[config.mk]
export PLATFORM = asap7
export DESIGN_NAME = sum_accumulator
export DESIGN_NICKNAME = d
export VERILOG_FILES = /design/src/rtl/sum_accumulator.sv
export SDC_FILE = /design/constraint.sdc
export NUM_CORES = 1
export LEC_CHECK = 0
export ABC_AREA = 0
export BUFFER_PORTS_ARGS = -buffer_cell BUFx2_ASAP7_75t_R
export CAP_MARGIN = 20
export CORE_MARGIN = 2
export CORE_UTILIZATION = 55
export CORNER = BC
export DETAILED_ROUTE_END_ITERATION = 10
export GPL_ROUTABILITY_DRIVEN = 0
export PLACE_DENSITY_LB_ADDON = 0.05
export SLEW_MARGIN = 40
export SYNTH_ARGS = -nofsm -noshare
export SYNTH_HDL_FRONTEND = slang
export SYNTH_SLANG_ARGS = --single-unit
[constraint.sdc]
# times in ps, capacitances in fF
create_clock -name clk -period 300 [get_ports clk]
set_clock_uncertainty 10 [all_clocks]
set_input_delay 60 -clock clk [delete_from_list [all_inputs] [get_ports clk]]
set_output_delay 60 -clock clk [all_outputs]
set_load 3 [all_outputs]
[src/rtl/sum_accumulator.sv]
// sum_accumulator: sums COUNT adder results {cout,sum} into one ACC_W-bit total with a sticky overflow flag
module sum_accumulator #(
    parameter int DATA_W = 4,
    parameter int ACC_W  = 6,
    parameter int COUNT  = 4,
    parameter int CW     = $clog2(COUNT + 1)
) (
    input  logic              clk,
    input  logic              rst_n,
    input  logic              clear,
    input  logic              in_valid,
    output logic              in_ready,
    input  logic [DATA_W-1:0] in_sum,
    input  logic              in_cout,
    output logic              out_valid,
    input  logic              out_ready,
    output logic [ACC_W-1:0]  out_acc,
    output logic              out_ovf,
    output logic [CW-1:0]     term_cnt
);
    typedef enum logic [1:0] {IDLE, ACCUM, HOLD} state_t;
    state_t state_q, state_d;
    logic [ACC_W-1:0] acc_d;
    logic ovf_d;
    logic [CW-1:0] cnt_d, cnt_inc;
    logic [ACC_W:0] term, sum;
    logic accept;
    assign term      = {{(ACC_W - DATA_W){1'b0}}, in_cout, in_sum};
    assign sum       = {1'b0, out_acc} + term;
    assign cnt_inc   = term_cnt + CW'(1);
    assign in_ready  = state_q != HOLD;
    assign out_valid = state_q == HOLD;
    assign accept    = in_valid && in_ready;
    always_comb begin
        state_d = state_q;
        acc_d   = out_acc;
        ovf_d   = out_ovf;
        cnt_d   = term_cnt;
        if (clear) begin
            state_d = IDLE;
            acc_d   = '0;
            ovf_d   = 1'b0;
            cnt_d   = '0;
        end else begin
            case (state_q)
                IDLE: if (accept) begin
                    acc_d   = term[ACC_W-1:0];
                    ovf_d   = 1'b0;
                    cnt_d   = CW'(1);
                    state_d = COUNT == 1 ? HOLD : ACCUM;
                end
                ACCUM: if (accept) begin
                    acc_d   = sum[ACC_W-1:0];
                    ovf_d   = out_ovf | sum[ACC_W];
                    cnt_d   = cnt_inc;
                    state_d = cnt_inc == CW'(COUNT) ? HOLD : ACCUM;
                end
                HOLD: if (out_ready) begin
                    acc_d   = '0;
                    ovf_d   = 1'b0;
                    cnt_d   = '0;
                    state_d = IDLE;
                end
                default: state_d = IDLE;
            endcase
        end
    end
    always_ff @(posedge clk or negedge rst_n) begin
        if (!rst_n) begin
            state_q  <= IDLE;
            out_acc  <= '0;
            out_ovf  <= 1'b0;
            term_cnt <= '0;
        end else begin
            state_q  <= state_d;
            out_acc  <= acc_d;
            out_ovf  <= ovf_d;
            term_cnt <= cnt_d;
        end
    end
endmodule

After elaboration in Yosys (flattened, before gate mapping)
Cells that the tools add are included.
{"block": "totals", "romBits": 0, "ramBits": 0, "output_inout_bits": 12, "regBits": 12, "in_bits": 10, "mem_count": 0, "latchBits": 0}
{"block": "classes", "n_shift": 0, "n_mux": 21, "n_reduce_logical": 5, "bitwise_logic": 1, "eq_ne": 7, "add_sub_neg": 2, "multipliers": 0, "n_lt_le_gt_ge": 0, "n_div": 0}
{"cell": "$mux W6", "n": 4}
{"cell": "$pmux W6 S3", "n": 1}
{"cell": "$mux W3", "n": 4}
{"cell": "$mux W2", "n": 5}
{"cell": "$pmux W3 S3", "n": 1}
{"cell": "$add A6 B5 Y7", "n": 1}
{"cell": "$ne A3 B3 Y1 const B", "n": 2}
{"cell": "$pmux W2 S3", "n": 1}
{"cell": "$mux W1", "n": 4}
{"cell": "$reduce_and A4 Y1", "n": 1}
{"cell": "$reduce_bool A4 Y1", "n": 1}
{"cell": "$add A3 B1 Y3 const B", "n": 1}
{"cell": "$eq A3 B3 Y1 const B", "n": 1}
{"cell": "$ne A3 B2 Y1 const B", "n": 1}
{"cell": "$pmux W1 S3", "n": 1}
{"cell": "$reduce_and A3 Y1", "n": 1}
{"cell": "$eq A2 B1 Y1 const B", "n": 1}
{"cell": "$eq A2 B2 Y1 const B", "n": 1}
{"cell": "$logic_not A2 Y1", "n": 1}
{"cell": "$ne A2 B2 Y1 const B", "n": 1}
{"cell": "$logic_and A1 B1 Y1", "n": 1}
{"cell": "$or A1 B1 Y1", "n": 1}

Longest topological paths before layout
Gate-level depths: netlist of the first run.
{"block": "depth", "word_depth": 6, "mapped_depth": 9, "ltp_nobuf": 9}

Worst setup path after synthesis of the first run
OpenSTA, ideal clock, no wires.
{"block": "synth_timing", "path_kind": "reg2reg", "startpoint": "register out_acc[0]", "endpoint": "register out_acc[5]", "arrival_ps": 228.8, "path_stages_with_launch": 10, "required_ps": 275.4, "setup_ps": 14.6, "setup_slack_ps": 46.6, "cell_sequence": "DFFASRHQNx1 -> INVx1 -> AND2x2 -> FAx1 -> MAJx2 -> MAJx2 -> FAx1 -> OA211x2 -> XNOR2x2 -> AND2x2"}
{"block": "synth_via", "elab_chain_len": 4}
{"item": "from (decl)", "line_no": "17", "text": "output logic [ACC_W-1:0] out_acc,"}
{"item": "from (signal assigned)", "line_no": "71", "text": "out_acc <= '0;"}
{"item": "from (signal assigned)", "line_no": "76", "text": "out_acc <= acc_d;"}
{"item": "$add A6 B5 Y7", "line_no": "29", "text": "assign sum = {1'b0, out_acc} + term;"}
{"item": "$mux W6", "line_no": "52", "text": "ACCUM: if (accept) begin"}
{"item": "$pmux W6 S3", "line_no": "45", "text": "case (state_q)"}
{"item": "$mux W6", "line_no": "39", "text": "if (clear) begin"}
Every way passes these cells. The select of a mux whose other input is x is not followed.
A chain may end at the register's enable or synchronous reset.

Final worst setup path of the first run
{"block": "layout_timing", "startpoint": "register state_q[1]", "endpoint": "output port in_ready"}
{"block": "layout_via", "elab_chain_len": 1}
{"item": "from (decl)", "line_no": "22", "text": "state_t state_q, state_d;"}
{"item": "from (signal assigned)", "line_no": "75", "text": "state_q <= state_d;"}
{"item": "$ne A2 B2 Y1", "line_no": "31", "text": "assign in_ready = state_q != HOLD;"}
{"item": "to (decl)", "line_no": "12", "text": "output logic in_ready,"}
Every way passes these cells.

==> metrics.md, run 1 <==
| Metric | Value |
|---|---|
| Status | `complete, no violations` |
| Grt M3 use | `under 10%` |
| Area leader, netlist | `DFFASRHQNx1` |
| HP Class | `in -> async` |
| Clk buf depth | `2` |
| CTS tree | `built` |
| Area Overhead vs Synth | `21.64%` |
| GRT Total Usage | `roughly 4.4%` |
| Reg2reg end | `out_acc[5]` |
| Routed via count | `1091` |
| CP max FO | `15` |
| TNS Setup | `0 ps` |
| Worst skew pair latency | `between 30 and 40 ps` |
| Unique masters post-synth | `31` |
| Die X | `between 9 and 10 µm` |
| Drt total wl | `around 290 µm` |
| Synth Warn # | `1` |
| First-pass GRT wire length | `between 400 and 500 µm` |
| Detailed router's first-iteration violation count | `27` |
| Number of inserted diodes | `0` |
| Residual DRC count | `0` |
| IO Count | `22` |
| Initial core utilization | `about 57%` |
| Largest net degree at the start of global routing | `16` |
| Reg2reg start | `out_acc[0]` |
| Clock root buffer | `BUFx2` |
| Post-route non-filler standard cell count | `around 170` |
| Period Utilization, post-route | `about 86%` |
| Measured slew at the worst slew-check pin | `a little over 90 ps` |
| Vias/cell | `between 6 and 7` |
| Cts hold-fix bufs | `0` |
| Final hold viol count | `0` |
| Critical path required time | `roughly 230 ps` |
| Vias in the first global route | `between 900 and 1k` |
| Post-synthesis cell count | `103` |
| Gr ovfl total | `0` |
| Maximum vdd drop | `3.952 mV` |
| Post-Syn Area | `between 10 and 15 µm²` |
| Antenna viol nets, final | `0` |
| Final Max Tran Viols | `0` |
| Commonest cells in the netlist | `INVx1, DFFASRHQNx1, OA21x2` |
| Die Y | `between 9 and 10 µm` |
| P per Cell Area | `~9500 nW/µm²` |
| Worst-case reg-to-reg path depth | `9` |
| GRT M4 Usage | `~2.2%` |
| Minimum clock period after layout | `approximately 260 ps` |
| Sequential area share after synthesis | `between 30% and 40%` |
| Static Leak | `between 0.008 and 0.009 µW` |
| Clk slew on worst S/H paths | `approximately 17 ps` |
| Cells after DPL | `between 150 and 200` |
| Layout Nets | `about 150` |
| Critical Path Source | `state_q[1]` |
| Share of cells above drive strength 1 | `between 40 and 50%` |
| Reg2Reg Setup Slack | `approximately 46 ps` |
| Dpl hpwl | `~230 µm` |
| Drt wl/cell | `roughly 1.7 µm` |
| Synth Register Bits | `12` |
| Sink Count | `12` |
| Filler cells | `131` |
| Final setup fails | `0` |
| Setup Fix Bufs, Post-CTS | `0` |
| Crit path to | `in_ready` |
| DR pass1 iterations | `2` |
| Crit path arrival time | `roughly 190 ps` |
| CP startpoint kind | `register` |
| Fmax achieved | `3891 MHz` |
| M2 Use GR | `a little under a tenth` |
| Largest cells by area after synthesis | `DFFASRHQNx1, INVx1, OA21x2` |
| Max Cap Violations | `0` |
| TritonCTS buffer count | `3` |
| Ys flop type | `DFFASRHQNx1` |
| WS Path Type | `reg -> out` |
| Share of the synthesized area in the top cell type | `32.77%` |
| Max_slew headroom | `71.67%` |
| Post-CTS Resized | `0` |
| GR peak layer | `M2` |
| Worst setup EP type | `output port` |
| Synth async-reset ratio | `100.0%` |
| RSZ-0062 raised after global routing | `no` |
| Synth Area per Inst | `roughly 0.13 µm²` |
| IO buf count | `21` |
| Most common cell in the synthesized netlist | `INVx1` |
| H-tree levels | `1` |
| Row count | `18` |
| Die Area | `81.41 µm²` |
| Core ar. | `approximately 24 µm²` |
cell usage in the layout, fill, tap and decap left out, types with 5 or more instances in the layout:
cell type    count
OA21x2           7
TIEHIx1         12
DFFASRHQNx1     12
OA211x2          5
INVx1           19
BUFx2           24
AND2x2           5
NAND2x1          6
flip-flops by register name, indices dropped and copies added, names as in the netlist:
register	count
out_acc	6
term_cnt	3
state_q	2
out_ovf	1
through the flow:
stage | total power [µW] | hold WS (ps) | area, µm² | utilization (%) | setup slack, ps
floorplan | 99.61 | 33.10 | 14.36 | - | 46.57
global placement | 111.2 | 39.18 | 16.49 | 68.30 | 36.81
detailed placement | 112.1 | 39.66 | 16.49 | 68.30 | 34.81
CTS | 160.7 | 20.43 | 16.88 | 69.93 | 44.57
global route | 166.7 | 18.97 | 16.88 | 69.93 | 34.81
finish | 160.4 | 19.43 | 16.88 | 69.93 | 42.99
critical path: stages, from the launching register on:
cell and delay (ps):
DFFASRHQNx1 79, INVx1 28, AND2x2 24, INVx1 6, BUFx2 16
worst min-delay path by stage:
| stage | startpoint | endpoint | slack [ps] | depth (start not counted) |
|---|---|---|---|---|
| detailed placement | out_ovf | out_ovf | 40 | 2 |
| floorplan | rst_n | out_acc[0] | 33 | 0 |
| global route | rst_n | out_acc[1] | 19 | 1 |
| global placement | out_ovf | out_ovf | 39 | 2 |
| CTS | rst_n | out_acc[1] | 20 | 1 |
| finish | rst_n | out_acc[1] | 19 | 1 |
kinds of logic after synthesis:
group           Yosys count  share of synthesized area (%)
compound gates           32                          29.52
other cells               1                         0.3151
flops                    12                          32.77
buf+inv                  24                          9.874
xor+xnor                  5                          5.777
fa+ha+maj                 4                          4.832
simple gates             25                          16.91
layout make-up:
cell class / instances / area [µm²] / share of cell area, %
repair buffers: 22 / 1.618 / 9.586
inverters: 19 / 0.8311 / 4.922
well taps: 36 / 1.050 / 6.218
flip-flops and latches: 12 / 4.549 / 26.94
tie cells: 12 / 0.5249 / 3.109
clock buffers: 4 / 0.3937 / 2.332
multi-input cells: 66 / 7.917 / 46.89
metal layers:
layer / wire length (µm) / vias to the layer above
M5: 14 / 0
M6: 0 / 0
M7: 0 / -
M3: 141 / 66
M2: 105 / 605
M4: 27 / 17
M1: - / 403
power breakdown:
group / switching [µW] / internal (µW)
registers: 4.64 / 45.0
logic: 32.1 / 29.2
clock network: 21.1 / 28.4
Power figures use the tool's default switching activity.
==> run 2, diff against run 1 <==
Settings changed: CORE_UTILIZATION 55 to 42, CTS_BUF_LIST set to BUFx8_ASAP7_75t_R.
==> run 2 against run 1 <==
Against the previous run:
- highest routed layer unchanged
- die area increased by 17%
- cell count grew 2.3%
- critical path depth up 5
==> metrics.md, run 2 (same netlist as run 1, synthesis figures left out) <==
| Metric | Value |
|---|---|
| Worst setup EP type | `register` |
| Cell Int Power | `134.2 µW (+31%)` |
| P per Cell Area | `11230 nW/µm² (+18%)` |
| Dpl hpwl | `234.3 µm (+1.4%)` |
| CTS tree | `built` |
| Filler cells | `191 (+46%)` |
| Crit path arrival time | `261 ps (+74 ps)` |
| Share of cells above drive strength 1 | `40.74% (unchanged)` |
| IO buf count | `21 (unchanged)` |
| Vias/cell | `5.903 (-7.5%)` |
| Fmax achieved | `3972 MHz (+2.1%)` |
| WHS | `19.63 ps (+0.1966 ps)` |
| Measured slew at the worst slew-check pin | `68.61 ps (-22.04 ps)` |
| Clk buf depth | `2 (unchanged)` |
| Post-CTS Resized | `0 (unchanged)` |
| Most common cell after layout, fill and taps aside | `BUFx2` |
| Critical path required time | `309 ps (+79 ps)` |
| Area Overhead vs Synth | `24.69%` |
| Status | `complete, no violations` |
| M2 wire length | `116 µm (+10%)` |
| Largest net degree at the start of global routing | `13 (-3)` |
| Seq pwr share | `26.3% (-4.6 points)` |
| Final setup fails | `0 (unchanged)` |
| Setup Fix Bufs, Post-CTS | `0 (unchanged)` |
| Detailed router's first-iteration violation count | `11 (-59%)` |
| Max Cap Violations | `0 (unchanged)` |
| Layout Nets | `148 (unchanged)` |
| Family with the most delay on the worst path | `adder cells` |
| Setup ws final | `48.23 ps (+5.237 ps)` |
| M3 Routed Length | `142 µm (+0.71%)` |
| H-tree levels | `1 (unchanged)` |
| Routed via count | `1033 (-5.3%)` |
| Period Utilization, post-route | `83.92% (-1.7 points)` |
| Number of inserted diodes | `0 (unchanged)` |
| Switch share | `30.95% (-5.1 points)` |
| Slowest library cell on the worst path | `DFFASRHQNx1` |
| TritonCTS buffer count | `3 (unchanged)` |
| CP startpoint kind | `register` |
| Drt total wl | `294 µm (+1.7%)` |
| Most flop-heavy register | `out_acc` |
| Critical Path, Cell by Cell | `INVx1 -> AND2x2 -> FAx1 -> MAJx2 -> MAJx2 -> FAx1 -> OA211x2 -> XNOR2x2 -> AND2x2` |
| Maximum vdd drop | `5.579 mV (+41%)` |
| Vias in the first global route | `994 (-0.40%)` |
| Row count | `20 (+2)` |
| First-pass GRT wire length | `484 µm (+6.6%)` |
| Clk slew on worst S/H paths | `10 ps (-8 ps)` |
| Die X | `9.748 µm (+8.0%)` |
| Largest register FFs | `6 (unchanged)` |
| Worst skew pair latency | `33 ps (+2 ps)` |
| Sink Count | `12 (unchanged)` |
| DR pass1 iterations | `2 (unchanged)` |
| Most frequent cells in the layout | `BUFx2, INVx1, DFFASRHQNx1, TIEHIx1, OA21x2` |
| WS Path Type | `reg -> reg` |
| RSZ-0062 raised after global routing | `no` |
| Combinational share of power | `30.5% (-7.8 points)` |
| Residual DRC count | `0 (unchanged)` |
| Final Max Tran Viols | `0 (unchanged)` |
| Net Switching | `60.16 µW (+4.1%)` |
| CP peak stage delay | `44 ps (-35 ps)` |
| Max layer used | `M5` |
| Clk pwr share | `43.2% (+12 points)` |
| Die Y | `9.748 µm (+8.0%)` |
| Clock root buffer | `BUFx8` |
| Cts hold-fix bufs | `0 (unchanged)` |
| Top flop regs | `out_acc (6), term_cnt (3), state_q (2)` |
| CP max FO | `5 (-10)` |
| Static Leak | `0.008740 µW (+4.8%)` |
| Initial core utilization | `45.33% (-12 points)` |
| Pre-CTS setup slack | `34.58 ps (-0.2287 ps)` |
| Gr ovfl total | `0 (unchanged)` |
| Core ar. | `30.62 µm² (+27%)` |
| Die Area | `95.02 µm² (+17%)` |
| IO Count | `22 (unchanged)` |
| Final hold viol count | `0 (unchanged)` |
| GRT Total Usage | `3.861% (-0.56 points)` |
| M4 wire len | `24 µm (-11%)` |
| Minimum clock period after layout | `251.8 ps (-5.237 ps)` |
| HP Class | `in -> async` |
| Post-Route Utilization | `56.52% (-13 points)` |
| TNS Setup | `0 ps (unchanged)` |
| Drt wl/cell | `1.680 µm (-0.60%)` |
| Critical path buffer and inverter count | `1 (-2)` |
| Max_slew headroom | `78.56% (+6.9 points)` |
| Antenna viol nets, final | `0 (unchanged)` |
## run 2: cell count changes in the layout (fill, tap and decap cells not counted)
cell / previous run / this run
BUFx8: 1 / 4
BUFx2: 24 / 21
## run 2: path summary, 6_finish.rpt
path	from	to	slack, ps	cells after the start
worst max-delay path	out_acc[0]	out_acc[5]	48	9
worst min-delay path	rst_n	out_acc[3]	20	1
worst max register to register	out_acc[0]	out_acc[5]	48	9
worst min register to register	out_ovf	out_ovf	40	2
max in group asynchronous	rst_n	out_acc[0]	251	1
min in group clk	clear	out_acc[2]	34	2
## run 2: final cells by class
class	instances	area, µm²	area share, %
clock buffer	4	0.6998	4.044
inverter	19	0.8311	4.802
tie	12	0.5249	3.033
sequential	12	4.549	26.28
timing repair buffer	22	1.618	9.351
tap	40	1.166	6.740
multi-input combinational	66	7.917	45.75
## run 2: worst register-to-register path, delay by kind of cell, from the launching register on
family          cells  stage delay, ps
flops               1              44
compound gates      1              30
buf+inv             1              16
simple gates        2              34
fa+ha+maj           4              84
xor+xnor            1              20
## run 2: metal layers
layer / track usage (%) / up-vias
M1: - / 403
M2: 8.626 / 572
M3: 7.112 / 47
M4: 1.623 / 11
M5: 1.474 / 0
M6: 0 / 0
M7: 0 / -
## run 2: per-stage QoR
| stage | area (µm²) | total power [µW] | cells |
|---|---|---|---|
| after global placement | 16.61 | 111.1 | 171 |
| after detailed placement | 16.61 | 111.5 | 171 |
| after CTS | 17.31 | 195.8 | 175 |
| final | 17.31 | 194.4 | 175 |
| after floorplan | 14.36 | 99.61 | 114 |
| after global routing | 17.31 | 201.0 | 175 |
## run 2: power groups by stage
| stage | Clock, µW | Sequential (µW) | Combinational, µW |
|---|---|---|---|
| after detailed placement | 0 | 52.0 | 59.5 |
| after global placement | 0 | 51.8 | 59.3 |
| after floorplan | 0 | 50.2 | 49.4 |
| final | 83.9 | 51.2 | 59.3 |
| after CTS | 84.8 | 51.2 | 59.7 |
| after global routing | 87.1 | 51.6 | 62.4 |
